--- src/rtl/video_pkg.sv ---
// Shared timing types, default 640x480 raster parameters and width helpers for video_timing.
package video_pkg;

    localparam int DEF_H_ACTIVE  = 640;
    localparam int DEF_H_FRONT   = 16;
    localparam int DEF_H_SYNC    = 96;
    localparam int DEF_H_BACK    = 48;
    localparam int DEF_V_ACTIVE  = 480;
    localparam int DEF_V_FRONT   = 10;
    localparam int DEF_V_SYNC    = 2;
    localparam int DEF_V_BACK    = 33;
    localparam int DEF_CLOCK_DIV = 2;
    localparam int DEF_SCALE     = 2;

    typedef struct packed {
        logic [15:0] active;
        logic [15:0] front;
        logic [15:0] sync;
        logic [15:0] back;
    } timing_t;

    function automatic int span_total(input timing_t t);
        return int'(t.active) + int'(t.front) + int'(t.sync) + int'(t.back);
    endfunction

    function automatic int h_total(input timing_t t);
        return span_total(t);
    endfunction

    function automatic int v_total(input timing_t t);
        return span_total(t);
    endfunction

    // Bits needed to hold 0 .. extent/scale-1.
    function automatic int coord_width(input int extent, input int scale);
        int n;
        n = extent / scale;
        return (n <= 2) ? 1 : $clog2(n);
    endfunction

endpackage

--- src/rtl/pixel_tick_gen.sv ---
// Phase counter dividing the system clock down to the pixel rate.
// advance is the combinational "next edge is a pixel edge" term; pixelTick is its registered copy.
module pixel_tick_gen #(
    parameter int CLOCK_DIV = 2
) (
    input  logic clock,
    input  logic reset,
    output logic advance,
    output logic pixelTick
);
    localparam int PW = (CLOCK_DIV <= 1) ? 1 : $clog2(CLOCK_DIV);

    logic [PW-1:0] phase_q, phase_d;
    logic          tick_q;

    assign advance   = (phase_q == PW'(CLOCK_DIV - 1));
    assign pixelTick = tick_q;

    always_comb begin
        phase_d = advance ? '0 : phase_q + 1'b1;
    end

    always_ff @(posedge clock or posedge reset) begin
        if (reset) begin
            phase_q <= '0;
            tick_q  <= 1'b0;
        end else begin
            phase_q <= phase_d;
            tick_q  <= advance;
        end
    end
endmodule

--- src/rtl/video_timing.sv ---
// Raster timing generator: syncs, active flag, lead-pixel prefetch coordinates and line/frame strobes.
// Define VIDEO_TIMING_RASTER_IRQ_EN to build the raster-line interrupt; otherwise rasterIrq is tied low.
module video_timing
    import video_pkg::*;
#(
    parameter int H_ACTIVE   = DEF_H_ACTIVE,
    parameter int H_FRONT    = DEF_H_FRONT,
    parameter int H_SYNC     = DEF_H_SYNC,
    parameter int H_BACK     = DEF_H_BACK,
    parameter int V_ACTIVE   = DEF_V_ACTIVE,
    parameter int V_FRONT    = DEF_V_FRONT,
    parameter int V_SYNC     = DEF_V_SYNC,
    parameter int V_BACK     = DEF_V_BACK,
    parameter bit H_SYNC_POL = 1'b0,
    parameter bit V_SYNC_POL = 1'b0,
    parameter int CLOCK_DIV  = DEF_CLOCK_DIV,
    parameter int SCALE      = DEF_SCALE,
    parameter int FETCH_LEAD = 2,
    parameter int X_WIDTH    = 9,
    parameter int Y_WIDTH    = 8
) (
    input  logic               clock,
    input  logic               reset,
    output logic               pixelTick,
    output logic               hSync,
    output logic               vSync,
    output logic               active,
    output logic [X_WIDTH-1:0] xCoord,
    output logic [Y_WIDTH-1:0] yCoord,
    output logic               lineStart,
    output logic               frameStart,
    input  logic [Y_WIDTH-1:0] rasterLine,
    input  logic               irqAck,
    output logic               rasterIrq
);
    localparam timing_t H_CFG = '{active: 16'(H_ACTIVE), front: 16'(H_FRONT),
                                  sync: 16'(H_SYNC), back: 16'(H_BACK)};
    localparam timing_t V_CFG = '{active: 16'(V_ACTIVE), front: 16'(V_FRONT),
                                  sync: 16'(V_SYNC), back: 16'(V_BACK)};
    localparam int H_TOTAL  = h_total(H_CFG);
    localparam int V_TOTAL  = v_total(V_CFG);
    localparam int HW       = coord_width(H_TOTAL, 1);
    localparam int VW       = coord_width(V_TOTAL, 1);
    localparam int HS_START = H_ACTIVE + H_FRONT;
    localparam int HS_END   = HS_START + H_SYNC;
    localparam int VS_START = V_ACTIVE + V_FRONT;
    localparam int VS_END   = VS_START + V_SYNC;

    logic               adv;
    logic [HW-1:0]      h_q, h_d;
    logic [VW-1:0]      v_q, v_d;
    int                 hn, vn, lead, row;
    logic               lead_ok;
    logic               hsync_q, vsync_q, active_q, line_q, frame_q;
    logic [X_WIDTH-1:0] x_q;
    logic [Y_WIDTH-1:0] y_q;

    pixel_tick_gen #(.CLOCK_DIV(CLOCK_DIV)) u_tick (
        .clock    (clock),
        .reset    (reset),
        .advance  (adv),
        .pixelTick(pixelTick)
    );

    // Everything below decodes the post-edge counter values so outputs line up with the counters.
    always_comb begin
        h_d = h_q;
        v_d = v_q;
        if (adv) begin
            if (h_q == HW'(H_TOTAL - 1)) begin
                h_d = '0;
                v_d = (v_q == VW'(V_TOTAL - 1)) ? '0 : v_q + 1'b1;
            end else begin
                h_d = h_q + 1'b1;
            end
        end
        hn   = int'(h_d);
        vn   = int'(v_d);
        lead = hn + FETCH_LEAD;
        row  = vn;
        if (lead >= H_TOTAL) begin
            lead = lead - H_TOTAL;
            row  = (vn == V_TOTAL - 1) ? 0 : vn + 1;
        end
        lead_ok = (lead < H_ACTIVE) && (row < V_ACTIVE);
    end

    always_ff @(posedge clock or posedge reset) begin
        if (reset) begin
            h_q      <= '0;
            v_q      <= '0;
            hsync_q  <= ~H_SYNC_POL;
            vsync_q  <= ~V_SYNC_POL;
            active_q <= 1'b0;
            line_q   <= 1'b0;
            frame_q  <= 1'b0;
            x_q      <= '0;
            y_q      <= '0;
        end else begin
            h_q     <= h_d;
            v_q     <= v_d;
            line_q  <= adv && (hn == 0);
            frame_q <= adv && (hn == 0) && (vn == 0);
            if (adv) begin
                hsync_q  <= (hn >= HS_START && hn < HS_END) ? H_SYNC_POL : ~H_SYNC_POL;
                vsync_q  <= (vn >= VS_START && vn < VS_END) ? V_SYNC_POL : ~V_SYNC_POL;
                active_q <= (hn < H_ACTIVE) && (vn < V_ACTIVE);
                if (lead_ok) begin
                    x_q <= X_WIDTH'(lead / SCALE);
                    y_q <= Y_WIDTH'(row / SCALE);
                end
            end
        end
    end

    assign hSync      = hsync_q;
    assign vSync      = vsync_q;
    assign active     = active_q;
    assign lineStart  = line_q;
    assign frameStart = frame_q;
    assign xCoord     = x_q;
    assign yCoord     = y_q;

`ifdef VIDEO_TIMING_RASTER_IRQ_EN
    localparam int IRQ_ROWS = V_ACTIVE / SCALE;

    logic irq_q, irq_set;

    // Fires at the start of hblank after the last scanline of the compare row.
    always_comb begin
        irq_set = adv && (hn == H_ACTIVE) && (int'(rasterLine) < IRQ_ROWS)
                  && (vn == int'(rasterLine) * SCALE + SCALE - 1);
    end

    always_ff @(posedge clock or posedge reset) begin
        if (reset) begin
            irq_q <= 1'b0;
        end else if (irq_set) begin
            irq_q <= 1'b1;
        end else if (irqAck) begin
            irq_q <= 1'b0;
        end
    end

    assign rasterIrq = irq_q;
`else
    logic unused_irq_inputs;
    assign unused_irq_inputs = ^{rasterLine, irqAck};
    assign rasterIrq         = 1'b0;
`endif
endmodule

--- config.mk ---
export PLATFORM = ihp-sg13g2
export DESIGN_NAME = video_timing
export DESIGN_NICKNAME = d
export VERILOG_FILES = /design/src/rtl/video_pkg.sv /design/src/rtl/pixel_tick_gen.sv /design/src/rtl/video_timing.sv
export SDC_FILE = /design/constraint.sdc
export NUM_CORES = 1
export LEC_CHECK = 0
export BUFFER_PORTS_ARGS = -buffer_cell sg13g2_buf_2
export CAP_MARGIN = 20
export CORE_ASPECT_RATIO = 1.2
export CORE_MARGIN = 20
export CORE_UTILIZATION = 62
export DETAILED_ROUTE_END_ITERATION = 8
export GPL_ROUTABILITY_DRIVEN = 0
export PLACE_DENSITY_LB_ADDON = 0.2
export SYNTH_ARGS = -nofsm -noshare
export SYNTH_HDL_FRONTEND = slang
export SYNTH_SLANG_ARGS = --single-unit
--- constraint.sdc ---
create_clock -name clock -period 2.9 [get_ports clock]
set_input_delay 0.145 -clock clock [delete_from_list [all_inputs] [get_ports clock]]
set_output_delay 0.145 -clock clock [all_outputs]
set_load 0.01 [all_outputs]
**Word level (Yosys, flattened, before mapping)**

Cells that the tools add are included.

- Register bits: 44
- Word-level logic and storage cells: 53
- Output and inout port bits: 24
- Input bits: 11

- Magnitude comparators: 9
- Reduce and logical (&&, ||, !) cells: 9
- Equal/unequal tests: 3
- Bitwise operators: 2
- Multiplexer cells: 11
- $add $sub $neg: 8

Operators by type and width:

| cell | count |
|---|---|
| $logic_not A32 Y1 | 2 |
| $mux W10 | 5 |
| $lt A32 B11 Y1 const B | 1 |
| $mux W32 | 1 |
| $eq A10 B10 Y1 const B | 3 |
| $mux W11 | 2 |
| $add A10 B1 Y10 const B | 2 |
| $lt A10 B10 Y1 const B | 2 |
| $lt A10 B9 Y1 const B | 2 |
| $sub A11 B10 Y12 const B | 1 |
| $add A10 B1 Y11 const B | 1 |
| $add A10 B2 Y11 const B | 1 |
| $ge A11 B10 Y1 const B | 1 |
| $lt A11 B9 Y1 const B | 1 |
| $ge A10 B10 Y1 const B | 1 |
| $ge A10 B9 Y1 const B | 1 |
| $add A9 B1 Y9 | 1 |
| $add A8 B1 Y8 | 1 |
| $logic_and A1 B1 Y1 | 6 |
| $mux W1 | 3 |
| $reduce_and A2 Y1 | 1 |
| $add A1 B1 Y1 const B | 1 |
| $and A1 B1 Y1 | 1 |
| $and A1 B1 Y1 const A | 1 |

**Logic depth before layout (Yosys ltp)**

Gate-level depths: netlist of run 1.

- Depth after elaboration: 10
- Depth in mapped cells: 13
- Gate-level depth less buffers: 10

**Cells and area by module**

From an unflattened synthesis of run 1, not the netlist that was laid out.

- Cell total of the unflattened synthesis: 268
- Area total of the unflattened synthesis: 4583.1 µm²

By module, submodules not included:

| module | instances | cells each | area each (µm²) | seq. area each (µm²) |
|---|---|---|---|---|
| video_timing | 1 | 264 | 4470.6 | 2057.5 |
| pixel_tick_gen | 1 | 4 | 112.5 | 98.0 |

**Worst setup path after synthesis of run 1**

OpenSTA, ideal clock, no wires.

- Path kind: register to register
- Start point: reg h_q[7]
- End point: reg x_q[7] (netlist: xCoord[7])
- Required time: 2.772 ns
- Clock period less this slack: 1.817 ns
- Data arrival time: 1.689 ns
- Buffers on the path: 3
- Cell stages (with the launch flop): 12
- Setup slack: 1.083 ns
- Library setup time: 0.128 ns
- Cells stage by stage: dfrbpq_1 > or3_1 > buf_4 > nor4_2 > nand4_1 > a221oi_1 > nand4_1 > nand2_2 > nand4_1 > buf_8 > buf_16 > o21ai_1

- Word-level cells in the longest chain between the ends: 9
- Elaborated cells between the ends (all ways): 20
- Those cells by class: add/sub: 5; order compare: 3; eq/ne: 2; mux: 7; bitwise: 1; reduce/logical: 2

RTL lines:

| what | line | RTL |
|---|---|---|
| from (decl) | video_timing.sv:50 | `logic [HW-1:0] h_q, h_d;` |
| from (signal assigned) | video_timing.sv:90 | `h_q <= '0;` |
| from (signal assigned) | video_timing.sv:100 | `h_q <= h_d;` |
| $add A10 B1 Y10 or $eq A10 B10 Y1 (tied branches) | video_timing.sv:74, video_timing.sv:70 |  |
| $mux W10 | video_timing.sv:70 | `if (h_q == HW'(H_TOTAL - 1)) begin` |
| $mux W10 | video_timing.sv:69 | `if (adv) begin` |
| $add A10 B2 Y11, or another cell as far along | video_timing.sv:79 | `lead = hn + FETCH_LEAD;` |
| $sub A11 B10 Y12, or another cell as far along | video_timing.sv:82 | `lead = lead - H_TOTAL;` |
| $mux W32 or $mux W11 (tied branches) | video_timing.sv:81 | `if (lead >= H_TOTAL) begin` |
| $lt A32 B11 Y1 or $lt A11 B9 Y1 (tied branches) | video_timing.sv:85 | `lead_ok = (lead < H_ACTIVE) && (row < V_ACTIVE);` |
| $logic_and A1 B1 Y1 | video_timing.sv:85 |  |
| $reduce_and A2 Y1 (no source line) | n/a |  |
| to (signal assigned) | video_timing.sv:109 | `x_q <= X_WIDTH'(lead / SCALE);` |
| to (decl) | video_timing.sv:55 | `logic [X_WIDTH-1:0] x_q;` |

Parallel ways exist; a longest one is shown, timed or not.
A chain may end at the register's enable or synchronous reset.

**Worst setup path in the final report of run 1**

- Start point: reg h_q[7]
- End point: reg x_q[3] (netlist: xCoord[3])

- Word-level cells in the longest chain between the ends: 9
- Elaborated cells between the ends (all ways): 20
- Those cells by class: add/sub: 5; order compare: 3; eq/ne: 2; mux: 7; bitwise: 1; reduce/logical: 2

RTL lines:

| what | line | RTL |
|---|---|---|
| $eq A10 B10 Y1 (*) | video_timing.sv:70 |  |
| $mux W10 (*) | video_timing.sv:70 |  |
| $mux W10 (*) | video_timing.sv:69 |  |
| net v_d[6] | video_timing.sv:51 | `logic [VW-1:0] v_q, v_d;` |
| $add A10 B1 Y11 or $eq A10 B10 Y1 (tied branches) | video_timing.sv:83 | `row = (vn == V_TOTAL - 1) ? 0 : vn + 1;` |
| $mux W11 | video_timing.sv:83 |  |
| $mux W11 (*) | video_timing.sv:81 |  |
| $lt A11 B9 Y1 (*) | video_timing.sv:85 |  |
| $logic_and A1 B1 Y1 (*) | video_timing.sv:85 |  |
| $reduce_and A2 Y1 (no source line) (*) | n/a |  |

The timed path passes the listed nets; every way through them passes the cells marked *.

==> impl_metrics.py, run 1 <==
metrics = {
    "detailed_routing": {
        "drc": 0,
        "routed_via_density": 6.42,
        "num_vias": 2028,
        "wl_metal4_um": 341,
        "metal2_length_um": 4660,
        "ant_nets": 0,
        "post_drt_wl_per_cell_um": 23.7,
        "drt-initial-drc-count": 176,
        "drt_wl_total_um": 7500,
        "dr.pass1.iters": 4,
        "metal3WireLength_um": 2500,
    },
    "sta": {
        "grt_setup_unrepaired": "no",
        "whs_ps": 161,
        "drv_fanout": 0,
        "max-slew-margin-rel_pct": 86.8,
        "finalClockSkew_ps": 4.71,
        "max_freq_ghz": 0.414,
        "finalMaxSlewViolations": 0,
        "setup_violations": 0,
        "period_share_pct": 83.4,
        "tightest_slew_ps": 331,
        "fin_crit_ps": 2420,
        "fin_tns_setup_ps": 0,
        "hold_viol": 0,
    },
    "synthesis": {
        "yosysSeqAreaShare_pct": 47.4,
        "synthCells": 277,
        "synth_top_area_share_pct": 47.4,
        "syn-cell-area_um2": 4550,
        "synth_fp_nets": 288,
        "ys_types": 35,
        "synth_top_cells_by_area": "dfrbpq_1 47%, o21ai_1 5.6%, nand2_1 4.9%, xnor2_1 4.8%, xor2_1 3.5%",
        "syn_area_per_cell_um2": 16.4,
        "ys_ff_latch": 44,
        "synth_top_area_cell": "dfrbpq_1",
        "ys.flop_type": "dfrbpq_1",
        "ys.warnings.count": 1,
    },
    "worst_setup_path": {
        "required_ps": 3020,
        "cp.arrival_ps": 2540,
        "cp.depth": 10,
        "slowest_stage": "or4_1",
        "reg2reg_depth": 10,
        "cp-end-kind": "flip-flop",
        "ff2ff_setup_slack_ps": 480,
        "critPathLaunchType": "flip-flop",
        "critical_path.top_delay_family": "simple AND/OR/NAND/NOR gates",
        "cp_max_fo": 8,
        "max_stage_delay_ps": 320,
        "path_class": "reg2reg",
        "cp.buffers_inverters": 2,
        "crit_chain": "or3_1, or4_1, nor3_2, xnor2_1, nand3_1, and2_1, nand4_1, buf_2, buf_1, a21o_1",
    },
    "floorplanning": {
        "start_util_pct": 64.5,
        "io_pins": 35,
        "die_area_um2": 15800,
        "rows": 24,
        "core_area_um2": 7050,
        "die_w_um": 118,
        "taps": 0,
        "dieHeight_um": 134,
    },
    "clock_tree": {
        "clk_pin_slew_worst_paths_ps": 40,
        "hold_buffers": 0,
        "root_buffer": "buf_4",
        "cts_resized": 0,
        "cts.sinks": 44,
        "clk_latency_ps": 230,
        "post_cts.repair.setup_buffers": 0,
        "cts_tree": "done",
        "cts_buffers": 9,
        "h-tree-depth": 3,
        "cts_max_path_buffers": 2,
    },
    "pwr": {
        "power_density_nw_per_um2": 221,
        "max-vdd-ir-drop_mv": 2.89,
        "p_leak_nw": 159,
    },
    "cells_and_area": {
        "area_growth_pct": 6.38,
        "fill_cells": 357,
        "final_cell_mix": "44 x dfrbpq_1, 31 x nand2_1, 28 x o21ai_1",
        "final_common_cell": "dfrbpq_1",
        "diodes": 0,
        "drive_gt1_share_pct": 13.9,
        "final_nets": 325,
    },
    "flow_run": {
        "maxCapViolations": 0,
    },
    "global_routing": {
        "grt_pass1_vias": 1920,
        "antenna_found_initial": 0,
        "grt_util_all_layers_pct": 6.77,
        "grt_pass1_wl_um": 11800,
        "grt_start_max_net_pins": 9,
        "grt-ovfl-total": 0,
    },
    "placed_design": {
        "dp_hpwl_um": 5850,
        "numPortBuffers": 24,
    },
    "worst_hold_path": {
        "hold_path.class": "in2async",
    },
    "status": {
        "status": "complete, no violations",
    },
}
[Yosys cell counts (4+ instances only)]
master / n
a21oi_1: 14
a22oi_1: 4
and2_1: 10
buf_1: 4
dfrbpq_1: 44
inv_1: 16
mux2_1: 6
nand2_1: 31
nand3_1: 14
nand4_1: 11
nor2_1: 19
nor2b_1: 4
nor3_1: 4
o21ai_1: 28
or2_1: 5
xnor2_1: 15
xor2_1: 11
[cells by family after synthesis]
family | share of synthesized area, %
flops | 47.4
other cells | 0.160
simple gates | 25.3
xor+xnor | 8.30
buf+inv | 5.94
compound gates | 10.5
mux | 2.39
[registers in the layout, indices dropped and copies added, names as in the netlist, 8 cells and up]
register and count:
xCoord 9, h_q 10, v_q 10, yCoord 8
[area by class of cell]
type	instances	area, um^2	share of cell area, %
clock buffer	9	131	2.70
multi-input combinational	204	2120	43.7
inverter	16	87.1	1.80
tie	1	7.26	0.150
sequential	44	2160	44.5
timing repair buffer	38	321	6.64
clock inverter	4	21.8	0.450
[report_power, final]
part | internal (mW) | switching [mW] | total (mW)
Combinational | 0.00161 | 0.00829 | 0.00994
Sequential | 0.805 | 0 | 0.805
Clock | 0.118 | 0.135 | 0.253
Total | 0.924 | 0.144 | 1.07
[stage by stage]
stage | total power [mW] | utilization [%] | std cells | setup WS [ps] | instance area (um^2)
after global placement | 0.825 | 66.4 | 303 | 551 | 4690
after global routing | 1.10 | 68.6 | 316 | 242 | 4840
after CTS | 1.08 | 68.6 | 316 | 481 | 4840
after floorplan | 0.822 | - | 277 | 1080 | 4550
after detailed placement | 0.825 | 66.4 | 303 | 500 | 4690
final | 1.07 | 68.6 | 316 | 483 | 4840
[routing by layer]
metal   GRT usage (%)  part of all wire (%)
Metal5              0                     0
Metal4              0                   4.5
Metal3           7.82                    33
Metal2           21.1                    62
[path summary, 6_finish.rpt]
path,endpoint,from
min in group clock,xCoord[2],xCoord[2]
max reg2reg,xCoord[3],h_q[7]
min,xCoord[2],reset
max in group asynchronous,frameStart,reset
max,xCoord[3],h_q[7]
min reg2reg,xCoord[2],xCoord[2]
(Power assumes the default switching activity.)
==> run 2, diff against run 1 <==
--- a/config.mk
+++ b/config.mk
@@ -9,7 +9,7 @@
 export CAP_MARGIN = 20
 export CORE_ASPECT_RATIO = 1.2
 export CORE_MARGIN = 20
-export CORE_UTILIZATION = 62
+export CORE_UTILIZATION = 52
 export DETAILED_ROUTE_END_ITERATION = 8
 export GPL_ROUTABILITY_DRIVEN = 0
 export PLACE_DENSITY_LB_ADDON = 0.2
==> constraint.sdc (replaced) <==
create_clock -name clock -period 2.2 [get_ports clock]
set_input_delay 0.11 -clock clock [delete_from_list [all_inputs] [get_ports clock]]
set_output_delay 0.11 -clock clock [all_outputs]
set_load 0.01 [all_outputs]
==> impl_metrics.py, run 2 (synthesis gave the netlist of run 1 again) <==
metrics = {
    "cells_and_area": {
        "diodes": 0,
        "final_cell_count_no_fill": 335,
        "final_nets": 344,
        "final_cell_mix": "44 x dfrbpq_1, 31 x nand2_1, 29 x buf_1",
        "final_common_cell": "dfrbpq_1",
        "area_growth_pct": 9.53,
        "drive_gt1_share_pct": 14.0,
    },
    "floorplanning": {
        "die_w_um": 125,
        "taps": 0,
        "die_area_um2": 17900,
        "core_area_um2": 8350,
        "start_util_pct": 54.5,
        "dieHeight_um": 142,
        "rows": 26,
        "io_pins": 35,
    },
    "detailed_routing": {
        "drt-initial-drc-count": 104,
        "ant_nets": 0,
        "wl_metal4_um": 171,
        "drc": 0,
        "metal3WireLength_um": 2840,
        "num_vias": 2062,
        "drt_wl_total_um": 7680,
        "routed_via_density": 6.16,
        "dr.pass1.iters": 4,
        "metal2_length_um": 4670,
        "post_drt_wl_per_cell_um": 22.9,
    },
    "clock_tree": {
        "cts_max_path_buffers": 2,
        "cts.sinks": 44,
        "hold_buffers": 0,
        "h-tree-depth": 3,
        "cts_resized": 0,
        "cts_tree": "done",
        "clk_latency_ps": 230,
        "clk_pin_slew_worst_paths_ps": 50,
        "cts_buffers": 9,
        "root_buffer": "buf_4",
    },
    "worst_setup_path": {
        "cp-end-kind": "flip-flop",
        "critical_path.top_delay_family": "simple AND/OR/NAND/NOR gates",
        "max_stage_delay_ps": 250,
        "cp_max_fo": 8,
        "slowest_stage": "dfrbpq_1",
        "crit_top_cell": "nand4_1",
        "cp.arrival_ps": 2190,
        "critPathLaunchType": "flip-flop",
        "crit_chain": "nand3_1, buf_1, nor4_2, buf_2, nand4_1, a221oi_1, nand4_1, nand2_2, nand4_1, buf_2, buf_1, mux2_1",
        "cp.buffers_inverters": 4,
        "required_ps": 2310,
        "path_class": "reg2reg",
    },
    "sta": {
        "max-slew-margin-rel_pct": 90.1,
        "tightest_slew_ps": 248,
        "period_share_pct": 94.3,
        "max_freq_ghz": 0.482,
        "drv_fanout": 0,
        "fin_crit_ps": 2070,
        "hold_viol": 0,
        "worst_slack_ps": 126,
        "setup_violations": 0,
        "finalClockSkew_ps": 6.39,
        "finalMaxSlewViolations": 0,
    },
    "global_routing": {
        "grt_pass1_wl_um": 12000,
        "grt_start_max_net_pins": 9,
        "grt-ovfl-total": 0,
        "grt_pass1_vias": 2001,
        "antenna_found_initial": 0,
        "grt_util_all_layers_pct": 6.08,
    },
    "pwr": {
        "max-vdd-ir-drop_mv": 3.12,
        "p_leak_nw": 225,
        "power_density_nw_per_um2": 283,
    },
    "placed_design": {
        "numPortBuffers": 24,
        "dp_slack_ps": 79.6,
        "dp_hpwl_um": 6080,
        "dpl.cell_count": 317,
    },
    "worst_hold_path": {
        "hold_path.class": "in2async",
    },
    "status": {
        "status": "complete, no violations",
    },
    "flow_run": {
        "maxCapViolations": 0,
    },
}
## run 2: cell count changes in the layout (fill, tap and decap cells not counted)
cell	delta
buf_1	+16
buf_2	+3
## run 2: path summary, 6_finish.rpt
| kind | from | endpoint | slack (ps) | depth (start not counted) |
|---|---|---|---|---|
| hold reg to reg | yCoord[7] | yCoord[7] | 280 | 2 |
| setup reg to reg | h_q[3] | xCoord[6] | 130 | 12 |
| hold / removal | reset | xCoord[2] | 190 | 2 |
| min in group clock | yCoord[7] | yCoord[7] | 280 | 2 |
| setup / recovery | h_q[3] | xCoord[6] | 130 | 12 |
| max in group asynchronous | reset | v_q[8] | 1460 | 5 |
## run 2: layout make-up
cell class | instances | area (um^2)
Fill cell | 488 | 3370
Sequential cell | 44 | 2160
Multi-Input combinational cell | 204 | 2120
Timing Repair Buffer | 57 | 464
Clock buffer | 9 | 131
Inverter | 16 | 87.1
Clock inverter | 4 | 21.8
Tie cell | 1 | 7.26
## run 2: timing repair
| item | in CTS | in global routing |
|---|---|---|
| hold endpoints to repair | 0 | 0 |
| endpoints found under the setup margin | 0 | 16 |
| setup buffers | 0 | 5 |
## run 2: stage by stage
step / cell area (um^2) / TNS [ps] / hold WS [ps] / power [mW] / util, %
2_1_floorplan: 4550 / 0 / 212 / 1.08 / -
3_3_place_gp: 4790 / 0 / 272 / 1.09 / 57.4
3_5_place_dp: 4790 / 0 / 275 / 1.09 / 57.4
4_1_cts: 4940 / 0 / 184 / 1.41 / 59.2
5_1_grt: 4980 / -1.39 / 180 / 1.44 / 59.7
6_report: 4980 / 0 / 192 / 1.41 / 59.7
## run 2: power by group
part	internal, mW	switching, mW	total, mW
Combinational	0.00277	0.0112	0.0140
Clock	0.156	0.177	0.333
Sequential	1.06	0	1.06
## run 2: per-layer routing
metal | part of all wire, % | GRT usage (%)
Metal2 | 61 | 17.3
Metal4 | 2.2 | 0
Metal5 | 0 | 0
Metal3 | 37 | 8.31
==> run 3, diff against run 2 <==
--- a/config.mk
+++ b/config.mk
@@ -12,7 +12,7 @@
 export CORE_UTILIZATION = 52
 export DETAILED_ROUTE_END_ITERATION = 8
 export GPL_ROUTABILITY_DRIVEN = 0
-export PLACE_DENSITY_LB_ADDON = 0.2
+export PLACE_DENSITY_LB_ADDON = 0.25
 export SYNTH_ARGS = -nofsm -noshare
 export SYNTH_HDL_FRONTEND = slang
 export SYNTH_SLANG_ARGS = --single-unit
==> impl_metrics.py, run 3 (synthesis gave the netlist of run 1 again) <==
metrics = {
    "status": {
        "status": "complete, no violations",
    },
    "global_routing": {
        "grt_pass1_vias": 2018,
        "grt_pass1_wl_um": 12100,
        "grt-ovfl-total": 0,
        "grt_start_max_net_pins": 9,
        "grt_util_all_layers_pct": 6.04,
        "antenna_found_initial": 0,
    },
    "floorplanning": {
        "die_w_um": 125,
        "taps": 0,
        "io_pins": 35,
        "die_area_um2": 17900,
        "core_area_um2": 8350,
        "start_util_pct": 54.5,
        "dieHeight_um": 142,
        "rows": 26,
    },
    "clock_tree": {
        "cts_max_path_buffers": 2,
        "clk_pin_slew_worst_paths_ps": 40,
        "root_buffer": "buf_4",
        "cts_buffers": 9,
        "cts_tree": "done",
        "hold_buffers": 0,
        "cts.sinks": 44,
        "h-tree-depth": 3,
        "clk_latency_ps": 230,
    },
    "pwr": {
        "p_leak_nw": 227,
        "max-vdd-ir-drop_mv": 2.39,
        "power.total_mw": 1.41,
        "power_density_nw_per_um2": 277,
    },
    "sta": {
        "setup_violations": 0,
        "worst_slack_ps": 158,
        "tightest_slew_ps": 258,
        "fin_crit_ps": 2040,
        "finalClockSkew_ps": 7.39,
        "finalMaxSlewViolations": 0,
        "max_freq_ghz": 0.490,
        "max-slew-margin-rel_pct": 89.7,
        "hold_viol": 0,
        "period_share_pct": 92.8,
        "drv_fanout": 0,
    },
    "cells_and_area": {
        "final_nets": 354,
        "final_common_cell": "dfrbpq_1",
        "diodes": 0,
        "drive_gt1_share_pct": 15.1,
        "area_growth_pct": 11.6,
        "fill_cells": 441,
        "final_cell_mix": "44 x dfrbpq_1, 36 x buf_1, 30 x nand2_1, 30 x buf_2, 28 x o21ai_1",
    },
    "worst_setup_path": {
        "path_class": "reg2reg",
        "critical_path.top_delay_family": "simple AND/OR/NAND/NOR gates",
        "cp_max_fo": 7,
        "cp-end-kind": "flip-flop",
        "slowest_stage": "or4_1",
        "required_ps": 2310,
        "cp.buffers_inverters": 4,
        "max_stage_delay_ps": 240,
        "crit_top_cell": "buf_1",
        "crit_chain": "nand3_1, buf_1, or4_1, nor3_2, xnor2_1, nand3_1, and2_1, nand4_1, buf_2, buf_1, buf_1, mux2_1",
        "cp.arrival_ps": 2150,
        "critPathLaunchType": "flip-flop",
    },
    "detailed_routing": {
        "routed_via_density": 6.05,
        "drt_wl_total_um": 7700,
        "post_drt_wl_per_cell_um": 22.3,
        "drt-initial-drc-count": 69,
        "num_vias": 2086,
        "ant_nets": 0,
        "drc": 0,
        "dr.pass1.iters": 4,
    },
    "placed_design": {
        "numPortBuffers": 24,
        "dp_hpwl_um": 6080,
        "dp_slack_ps": 114,
    },
    "flow_run": {
        "maxCapViolations": 0,
    },
    "worst_hold_path": {
        "hold_path.class": "in2async",
    },
}
## run 3: changes by cell type in the layout (fill, tap and decap cells not counted), sizes merged
cell	before	now
buf	66	76
## run 3: worst register-to-register path: stages, from the launching register on
cell and delay, ps:
dfrbpq_1 230, nand3_1 160, buf_1 110, or4_1 240, nor3_2 130, xnor2_1 180
nand3_1 180, and2_1 150, nand4_1 80, buf_2 130, buf_1 90, buf_1 80
mux2_1 150
## run 3: timing repair
action                                  in CTS  in global routing
setup buffers                                0                 11
endpoints found under the setup margin       0                 11
gates resized for setup                      0                  6
## run 3: path summary, 6_finish.rpt
check | from | endpoint | slack, ps | cells after the start
setup / recovery | h_q[0] | xCoord[6] | 160 | 12
hold / removal | reset | xCoord[0] | 210 | 2
setup reg to reg | h_q[0] | xCoord[6] | 160 | 12
hold reg to reg | yCoord[7] | yCoord[7] | 280 | 2
max in group asynchronous | reset | frameStart | 1450 | 4
min in group clock | yCoord[7] | yCoord[7] | 280 | 2
## run 3: per-layer routing
metal	track usage (%)	routed length (um)
Metal2	17.5	4710
Metal5	0	0
Metal4	0.189	302
Metal3	7.81	2690
## run 3: final cells by class
type | instances | area, um^2 | area share [%]
inverters | 16 | 87.1 | 1.72
flip-flops and latches | 44 | 2160 | 42.5
clock inverters | 4 | 21.8 | 0.429
tie cells | 1 | 7.26 | 0.143
multi-input cells | 204 | 2120 | 41.9
repair buffers | 67 | 548 | 10.8
clock buffers | 9 | 131 | 2.57
## run 3: stage by stage
stage	instances	TNS (ps)	area, um^2	hold WS, ps	util, %
after floorplan	277	0	4550	212	-
after global placement	321	0	4820	271	57.8
after detailed placement	321	0	4820	275	57.8
after CTS	334	0	4980	202	59.6
after global routing	345	-0.0917	5070	195	60.8
final	345	0	5070	214	60.8
## run 3: where the power goes
| part | switching, mW | total [mW] | internal [mW] |
|---|---|---|---|
| clock network | 0.176 | 0.332 | 0.156 |
| registers | 0 | 1.06 | 1.06 |
| logic | 0.0108 | 0.0129 | 0.00211 |
| total | 0.187 | 1.41 | 1.22 |
